--- config.mk ---
export PLATFORM = ihp-sg13g2
export DESIGN_NAME = line_i_cache
export DESIGN_NICKNAME = d
export VERILOG_FILES = /design/src/rtl/line_i_cache.sv
export SDC_FILE = /design/constraint.sdc
export NUM_CORES = 2
export LEC_CHECK = 0
export ABC_CLOCK_PERIOD_IN_PS = 2500
export BUFFER_PORTS_ARGS = -buffer_cell sg13g2_buf_2
export CELL_PAD_IN_SITES_DETAIL_PLACEMENT = 0
export CELL_PAD_IN_SITES_GLOBAL_PLACEMENT = 1
export CORE_MARGIN = 20
export CORE_UTILIZATION = 45
export CTS_CLUSTER_DIAMETER = 150
export DETAILED_ROUTE_END_ITERATION = 8
export GPL_ROUTABILITY_DRIVEN = 0
export HOLD_SLACK_MARGIN = 0.1
export PLACE_DENSITY_LB_ADDON = 0.1
export SLEW_MARGIN = 20
export SYNTH_ARGS = -nofsm -noshare
export SYNTH_HDL_FRONTEND = slang
export SYNTH_SLANG_ARGS = --single-unit
--- constraint.sdc ---
create_clock -name clock -period 2.5 [get_ports clock]
set_clock_uncertainty 0.05 [all_clocks]
set_input_delay 0.125 -clock clock [delete_from_list [all_inputs] [get_ports clock]]
set_output_delay 0.125 -clock clock [all_outputs]
set_load 0.02 [all_outputs]
--- src/rtl/line_i_cache.sv ---
// Direct-mapped instruction cache: one outstanding fetch, whole-line refill over a word bus.
// Optional hit/miss counters built only when LINE_I_CACHE_PERF_EN is defined.
module line_i_cache #(
    parameter int data_width  = 32,
    parameter int addr_width  = 32,
    parameter int entries     = 16,
    parameter int line_words  = 4,
    parameter int count_width = 32
) (
    input  logic                   clock,
    input  logic                   reset_n,
    input  logic                   flush,
    input  logic                   ir_addr_valid,
    output logic                   ir_addr_ready,
    input  logic [addr_width-1:0]  ir_addr,
    output logic                   ir_data_valid,
    input  logic                   ir_data_ready,
    output logic [data_width-1:0]  ir_data,
    output logic                   bus_ir_addr_valid,
    input  logic                   bus_ir_addr_ready,
    output logic [addr_width-1:0]  bus_ir_addr,
    input  logic                   bus_ir_data_valid,
    output logic                   bus_ir_data_ready,
    input  logic [data_width-1:0]  bus_ir_data,
    output logic [count_width-1:0] hit_count,
    output logic [count_width-1:0] miss_count
);
    localparam int OFF_W  = $clog2(line_words);
    localparam int IDX_W  = $clog2(entries);
    localparam int SLOT_W = IDX_W + OFF_W;
    localparam int TAG_W  = addr_width - SLOT_W;
    localparam int WC_W   = OFF_W + 1;

    typedef enum logic [2:0] {CLEAR, IDLE, LOOKUP, REFILL_ADDR, REFILL_DATA, RESPOND} state_t;
    state_t state, state_nxt;

    logic [IDX_W-1:0]      reset_counter;
    logic [WC_W-1:0]       word_cnt;
    logic [addr_width-1:0] req_addr;
    logic                  flush_pend;
    logic [entries-1:0]    valid_q;
    logic [TAG_W-1:0]      tag_mem  [entries];
    logic [data_width-1:0] data_mem [entries*line_words];

    logic [TAG_W-1:0]      req_tag;
    logic [IDX_W-1:0]      req_idx;
    logic [WC_W-1:0]       req_off;
    logic [addr_width-1:0] line_base;
    logic                  hit;
    logic                  last_word;

    assign req_tag   = req_addr[addr_width-1:SLOT_W];
    assign req_idx   = IDX_W'(req_addr[SLOT_W-1:0] >> OFF_W);
    assign req_off   = WC_W'(req_addr[SLOT_W-1:0] & SLOT_W'(line_words-1));
    assign line_base = req_addr & ~addr_width'(line_words-1);
    assign hit       = valid_q[req_idx] && (tag_mem[req_idx] == req_tag);
    assign last_word = (word_cnt == WC_W'(line_words-1));

    always_ff @(posedge clock or negedge reset_n) begin
        if (!reset_n) state <= CLEAR;
        else          state <= state_nxt;
    end

    always_comb begin
        state_nxt = state;
        unique case (state)
            CLEAR:       if (reset_counter == '0) state_nxt = IDLE;
            IDLE:        if (flush) state_nxt = CLEAR;
                         else if (ir_addr_valid) state_nxt = LOOKUP;
            LOOKUP:      state_nxt = hit ? RESPOND : REFILL_ADDR;
            REFILL_ADDR: if (bus_ir_addr_ready) state_nxt = REFILL_DATA;
            REFILL_DATA: if (bus_ir_data_valid) state_nxt = last_word ? RESPOND : REFILL_ADDR;
            RESPOND:     if (ir_data_ready) state_nxt = (flush_pend || flush) ? CLEAR : IDLE;
            default:     state_nxt = CLEAR;
        endcase
    end

    // A flush arriving in IDLE wins over a same-cycle request, so ready drops with it.
    always_comb begin
        ir_addr_ready     = (state == IDLE) && !flush;
        ir_data_valid     = (state == RESPOND);
        bus_ir_addr_valid = (state == REFILL_ADDR);
        bus_ir_data_ready = (state == REFILL_DATA);
    end

    always_ff @(posedge clock or negedge reset_n) begin
        if (!reset_n) begin
            reset_counter <= IDX_W'(entries-1);
            word_cnt      <= '0;
            req_addr      <= '0;
            flush_pend    <= 1'b0;
            bus_ir_addr   <= '0;
            ir_data       <= '0;
        end else begin
            // Decrement wraps 0 -> entries-1, re-arming the walk for the next CLEAR.
            if (state == CLEAR) reset_counter <= reset_counter - 1'b1;

            if (state == RESPOND && ir_data_ready) flush_pend <= 1'b0;
            else if (flush && state != IDLE)       flush_pend <= 1'b1;

            if (state == IDLE && ir_addr_valid && !flush) req_addr <= ir_addr;

            if (state == LOOKUP) begin
                if (hit) begin
                    ir_data <= data_mem[req_addr[SLOT_W-1:0]];
                end else begin
                    word_cnt    <= '0;
                    bus_ir_addr <= line_base;
                end
            end

            if (state == REFILL_DATA && bus_ir_data_valid) begin
                if (word_cnt == req_off) ir_data <= bus_ir_data;
                if (!last_word) begin
                    word_cnt    <= word_cnt + 1'b1;
                    bus_ir_addr <= line_base | addr_width'(word_cnt + 1'b1);
                end
            end
        end
    end

    // Valid bits are cleared by the CLEAR walk that always follows reset.
    always_ff @(posedge clock) begin
        if (state == CLEAR) valid_q[reset_counter] <= 1'b0;
        if (state == REFILL_DATA && bus_ir_data_valid) begin
            data_mem[bus_ir_addr[SLOT_W-1:0]] <= bus_ir_data;
            if (last_word) begin
                tag_mem[req_idx] <= req_tag;
                valid_q[req_idx] <= 1'b1;
            end
        end
    end

`ifdef LINE_I_CACHE_PERF_EN
    always_ff @(posedge clock or negedge reset_n) begin
        if (!reset_n) begin
            hit_count  <= '0;
            miss_count <= '0;
        end else if (state == LOOKUP) begin
            if (hit && hit_count != '1)         hit_count  <= hit_count + 1'b1;
            else if (!hit && miss_count != '1)  miss_count <= miss_count + 1'b1;
        end
    end
`else
    assign hit_count  = '0;
    assign miss_count = '0;
`endif

endmodule

# After elaboration in Yosys (flattened, before gate mapping)

Memories as Yosys holds them, arrays and structs flattened.
Index checks and enable logic that the tools add are counted.

Bitwise operators: 4
$add $sub $neg: 3
Equal/unequal tests: 14
Div/mod/pow operators: 0
$mul: 0
Magnitude comparators: 4
Reduce and logical (&&, ||, !) cells: 15
Shift operators: 0
Mux-type cells: 38

Operators with widths:

| cell                                                       | count |
|---|---|
| 2-to-1 mux 32 bit                                          | 8 |
| 2-to-1 mux 16 bit                                          | 3 |
| 2-to-1 mux 3 bit                                           | 12 |
| OR 32 x 4 -> 32 bit                                        | 1 |
| == test 26 bit                                             | 1 |
| case mux 3 bit (6 select lines)                            | 1 |
| bitwise AND 16 bit                                         | 1 |
| inverter 16 bit                                            | 1 |
| OR 16 bit                                                  | 1 |
| 2-to-1 mux 1 bit                                           | 11 |
| less-than comparator 4 x 5 -> 1 bit, second input constant | 2 |
| == test 3 x 2 -> 1 bit, second input constant              | 3 |
| logical AND 1 bit                                          | 9 |
| demux 1 bit (select 4 bit)                                 | 2 |
| >= comparator 4 x 1 -> 1 bit, second input constant        | 2 |
| == test 3 bit, second input constant                       | 2 |
| AND reduction 5 bit                                        | 1 |
| adder 3 x 1 -> 4 bit, second input constant                | 1 |
| binary-select mux 1 bit (select 4 bit)                     | 1 |
| logical NOT 4 bit                                          | 1 |
| inequality test 2 x 1 -> 1 bit, second input constant      | 2 |
| inequality test 2 bit, second input constant               | 2 |
| subtractor 4 x 1 -> 4 bit, second input constant           | 1 |
| adder 3 x 1 -> 3 bit, second input constant                | 1 |
| 8 further kinds                                            | 8 |

Input bits: 71
Memories kept: 2
ROM bits: 0
Flip-flop bits (word level): 123
Bits in latches: 0
Bits in writable memories: 2,464

Memories:

| memory   | words | width | read ports | clocked after Yosys merged registers in | wr ports | line | source |
|---|---|---|---|---|---|---|---|
| data_mem | 64    | 32    | 1          | 0                                       | 1        | 43   | `logic [data_width-1:0] data_mem [entries*line_words];` |
| tag_mem  | 16    | 26    | 1          | 0                                       | 1        | 42   | `logic [TAG_W-1:0] tag_mem [entries];` |

# Depth between registers and ports, before layout

Depth in word-level cells: 10
Mapped depth: 17

# Worst setup path before layout

Ideal clock, no wire load.

Kind: reg-to-reg
From: register req_addr[3]
To: register bus_ir_addr[4]
Arrival time: 1.926 ns
Required time: 2.331 ns
Cell stages (with the launch flop): 15
Path slack: 0.405 ns
Path buffers: 5
Path through: dfrbpq_1 buf_16 buf_16 buf_16 mux2_1 mux4_1 xor2_1 nor4_1 a22oi_1 or4_1 nor3_2 o21ai_1 buf_4 buf_16 mux2_1

Longest elaborated chain between the ends: 7
Elaborated cells between the ends (all ways): 9

RTL lines:

| element                                                                             | line | source |
|---|---|---|
| from (decl)                                                                         | 39   | `logic [addr_width-1:0] req_addr;` |
| from (signal assigned)                                                              | 101  | `if (state == IDLE && ir_addr_valid && !flush) req_addr <= ir_addr;` |
| memory read (16 x 26 bit) or binary-select mux 1 bit (select 4 bit) (tied branches) | n/a  |  |
| == test 26 bit or 2-to-1 mux 1 bit (tied branches)                                  | 56   | `assign hit = valid_q[req_idx] && (tag_mem[req_idx] == req_tag);` |
| logical AND 1 bit (*)                                                               | 56   |  |
| 2-to-1 mux 32 bit (*)                                                               | 104  | `if (hit) begin` |
| 2-to-1 mux 32 bit (*)                                                               | 103  | `if (state == LOOKUP) begin` |
| 2-to-1 mux 32 bit                                                                   | 114  | `if (!last_word) begin` |
| 2-to-1 mux 32 bit (*)                                                               | 112  | `if (state == REFILL_DATA && bus_ir_data_valid) begin` |
| to (signal assigned)                                                                | 108  | `bus_ir_addr <= line_base;` |
| to (signal assigned)                                                                | 116  | `bus_ir_addr <= line_base \| addr_width'(word_cnt + 1'b1);` |
| to (decl)                                                                           | 21   | `output logic [addr_width-1:0] bus_ir_addr,` |

Every way passes the cells marked *; elsewhere a longest branch is shown, timed or not. The select of a mux whose other input is x is not followed.
A chain may end at the register's enable or synchronous reset.

# Worst setup path in the final report

From: register req_addr[3]
To: register ir_data[16]

Longest elaborated chain between the ends: 7
Elaborated cells between the ends (all ways): 10

RTL lines:

| element                                                                             | line | source |
|---|---|---|
| memory read (16 x 26 bit) or binary-select mux 1 bit (select 4 bit) (tied branches) | n/a  |  |
| == test 26 bit or 2-to-1 mux 1 bit (tied branches)                                  | 56   |  |
| logical AND 1 bit                                                                   | 56   |  |
| 2-to-1 mux 32 bit (*)                                                               | 104  |  |
| 2-to-1 mux 32 bit (*)                                                               | 103  |  |
| 2-to-1 mux 32 bit                                                                   | 113  | `if (word_cnt == req_off) ir_data <= bus_ir_data;` |
| 2-to-1 mux 32 bit (*)                                                               | 112  |  |
| to (signal assigned)                                                                | 105  | `ir_data <= data_mem[req_addr[SLOT_W-1:0]];` |
| to (signal assigned)                                                                | 113  |  |
| to (decl)                                                                           | 18   | `output logic [data_width-1:0] ir_data,` |

Marked as above.

==> results.txt <==
- Leakage component of the power: 15240 nW
- Among all stages on the critical path, the largest delay is contributed by or4_1.
- Clock input transition at the sequential cells of the worst setup and hold paths: 0.02 ns
- The number of cells on the worst reg-to-reg path is 16.
- Maximum clock insertion buffer count: 4
- Count of H-tree levels built during CTS: 6
* Total number of yosys warnings: 1
- Number of fillers in the final layout: about 23k
- Subtracting the final worst setup slack from the clock period gives 2.690 ns.
* Iteration-0 DRC count of the detailed router: 3103
- Post-Syn Instances: about 7.6k
- WP data required: 2.78 ns
* Worst reg-to-reg setup slack: -0.19 ns
- Vias in the first global route: 76.63k
- From bottom edge to top edge, the die measures 732.1 um.
- Global routing consumed, on the Metal2 layer, 26.12% of the routing resources.
- Final setup violation count: 63
- In this run, synthesis produced a sequential element count of 2587.
* Maximum Capacitance Violations: 0
- The number of slew-limit violations in the final report came to 0.
* Std cell rows: 182
- Once detail routing completed, the nets flagged for antenna violations numbered 0.
- The first global-routing pass estimated 689.6 mm of wire.
- Buffers inserted during clock tree synthesis total 405.
* Post-DP HPWL: 368.8 mm
- Area added between synthesis and finish: 21.66%
* Number of clock sinks seen by CTS: approximately 2.6k
- In this design, the stage delay of the slowest critical-path cell is around 0.32 ns.
- Peak supply drop: 12870 uV
- Die ar.: 0.5359 sq mm
- The initial antenna violation count is 10.
- Total count of hold-check failures in the final report: 0
- Root cell of the clock tree: buf_16
- The post-route netlist has 10.57% of its cells at a drive strength greater than 1.
* Most Crowded Layer GR: Metal2
* Total of buffers placed on input and output ports: 138
* Tap Count: 0
- Post-Syn Area: 0.2155 sq mm
- Summed over all instances, the cell type with the most area after synthesis is dfrbpq_1.
* Final WL: a little under 500 mm
- Once the floorplan was initialized, standard cells occupied 45.30% of the core.
- For this run, global-route usage on Metal3 was measured as between 10% and 20%.
* Largest net degree at the start of global routing: 17
- Total number of vias: approximately 69k
* Horizontal extent of the die: between 700 and 800 um
- After detailed routing, the number of remaining DRC violations is 0.
* Pins over their fanout limit: 2
- Leading cell types by total area after synthesis: dfrbpq_1, mux2_1, mux4_1
- First-pass iteration count of the detailed router: 4
- Across every metal layer, demand over resource in global routing totals 11.45%.
- In this run, distinct cell masters in the synthesized netlist total 37.
- Skew-Pair Late Insertion Delay: 0.48 ns
* Worst-Margin Slew: 0.6057 ns
- The share of synthesized area in the top cell type comes to 58.80%.
- At the worst endpoint, the arrival time is 2.97 ns.
* Worst Setup End Kind: flop
- Wire per inst: 43.55 um
* Series of cell instances along the critical path: buf_16 -> buf_16 -> buf_1 -> mux4_1 -> mux2_1 -> xor2_1 -> nor4_2 -> a22oi_1 -> or4_1 -> nor4_2 -> buf_8 -> buf_1 -> buf_8 -> buf_2 -> a22oi_1 -> o21ai_1
- The flow ran to the end, but the final reports show violations.
* Post-route setup TNS: -7.427 ns
* Synth Flop Type: dfrbpq_1
- In this run the tightest slew margin relative to its limit is 75.84%.
* CP Capture Point: ir_data[16]
- Mean instance size in the synthesized netlist: 28.33 sq um
- Of the available clock period, the critical path in the final layout requires 107.6%.
* Class of the tightest hold or removal check: reg -> reg
- Summed over all layers, the global routing overflow is 0.
* Unrepaired setup endpoints after global routing: true
- Max FO, Critical Path: 7
* Number of nets in the finished design: approximately 11k
- Using the TritonRoute via totals, the vias-per-cell ratio works out to about 6.2.
- PwrDens: 473.7 mW/mm^2
- Setup slack after layout: -0.1902 ns
* Worst setup startpoint: req_addr[3]
- The tightest hold path in the finished design has a slack of 0.2344 ns.
- TritonCTS clock tree: built
* Number of ports placed on the die boundary: 203
- The share of the Yosys chip area taken by registers is 58.80%.
* Failing checks: fanout limit, setup timing
- Element type at the critical path start: flop
- Peak clock frequency supported by timing: 0.3717 GHz
* Grt Metal4 use: less than 1%
- In this run the critical register-to-register path is launched from req_addr[3].
- R2r endpoint: ir_data[16]
- After floorplanning, the core was sized to cover between 0.4 and 0.5 sq mm.
* Type of the worst setup path: reg -> reg
[flip-flops by register name, indices dropped and copies added (netlist names), 3 cells and up]
signal         flops
bus_ir_addr       32
reset_counter      4
data_mem        2048
tag_mem          416
ir_data           32
req_addr          32
state              3
word_cnt           3
valid_q           16
[metrics by stage]
stage / instances / power (mW) / utilization (%) / cell area (sq um) / worst slack (ns)
CTS: 11240 / 124.4 / 55.07 / 262000 / -0.1811
detailed placement: 10690 / 87.08 / 50.59 / 240700 / -0.3404
global route: 11250 / 127.2 / 55.10 / 262200 / -0.3728
floorplan: 10150 / 80.30 / - / 234000 / 0.4048
global placement: 10690 / 87.03 / 50.59 / 240700 / -0.3375
finish: 11260 / 124.2 / 55.11 / 262200 / -0.1902
[worst min path at each step]
| stage | from | endpoint | slack (ns) | cells past startpoint |
|---|---|---|---|---|
| after floorplan | reset_n | bus_ir_addr[0] | 0.17 | 0 |
| after global placement | tag_mem[2][5] | tag_mem[2][5] | 0.22 | 2 |
| after detailed placement | tag_mem[6][14] | tag_mem[6][14] | 0.23 | 2 |
| after CTS | bus_ir_data[24] | data_mem[24][24] | 0.10 | 3 |
| after global routing | bus_ir_data[24] | data_mem[24][24] | 0.12 | 3 |
| final | tag_mem[5][4] | tag_mem[5][4] | 0.23 | 2 |
[cell families after synthesis]
logic type,synth area share (%)
xor gates and xnor gates,0.2492
AOI/OAI and AO/OA,1.562
DFF,58.80
buffers and inverters,4.090
other,0.006735
muxes,33.74
and+or+nand+nor,1.550
[critical path, delay by kind of cell (launching register included)]
kind,cells,cell delay (ns)
buffers and inverters,7,0.72
AND/OR/NAND/NOR,3,0.79
AO/OA/AOI/OAI,3,0.28
XOR/XNOR,1,0.12
multiplexers,2,0.36
flip-flops,1,0.22
[synthesized netlist by cell type (all sizes together), types with 2 or more instances]
library cell / instances
and2: 12
a21o: 7
xor2: 16
a21oi: 15
nand4: 13
inv: 57
buf: 975
mux4: 742
or2: 11
nor4: 11
a221oi: 8
mux2: 2450
nand2: 221
o21ai: 202
nand3: 14
nand2b: 25
a22oi: 110
xnor2: 21
or4: 2
and3: 3
nor2b: 9
nand3b: 2
or3: 2
nor2: 81
nor3: 9
dfrbpq: 2587
[power breakdown]
part	switching, mW	internal, mW
Sequential	1.14	58.9
Clock	12.8	24.3
Combinational	10.4	16.5
Total	24.4	99.8
[metal layers]
metal / part of all wire, % / routed length, um / vias up
Metal4: 1.4 / 6869 / 14
Metal3: 47 / 231700 / 663
Metal2: 51 / 251600 / 33300
Metal5: 0.036 / 176 / -
Metal1: - / - / 35500
[final cells by class]
cell class | count | area (sq um) | share of cell area (%)
antenna | 4 | 21.77 | 0.008303
clock buffer | 418 | 18960 | 7.231
timing repair buffer | 1661 | 17700 | 6.751
multi-input combinational | 3987 | 80020 | 30.52
tie | 2544 | 18460 | 7.041
inverter | 57 | 317.5 | 0.1211
sequential | 2587 | 126700 | 48.33
[cells in the final DEF (no fill, tap or decap), types with 3 or more instances in the layout]
master,count
dlygate4sd3_1,120
mux2_1,2449
nand4_1,13
and2_1,12
or2_1,11
nand2b_1,24
xor2_1,16
a21oi_1,14
a21o_1,7
buf_4,144
nor3_1,8
a221oi_1,8
nor4_2,5
buf_1,784
tielo,64
nand2_1,221
dfrbpq_1,2585
nor2_1,81
buf_16,433
nor4_1,6
mux4_1,742
and3_1,3
xnor2_1,21
buf_2,470
tiehi,2480
nand3_1,14
inv_1,55
antennanp,4
nor2b_1,9
o21ai_1,202
a22oi_1,110
buf_8,128
[timing repair]
item,CTS,global route
hold buffers,120,0
pin swaps,10,11
endpoints found under the setup margin,65,71
cloned,0,0
gates resized for setup,32,10
endpoints found under the hold margin,1261,0
setup buffers,13,12
Power figures use the tool's default switching activity.
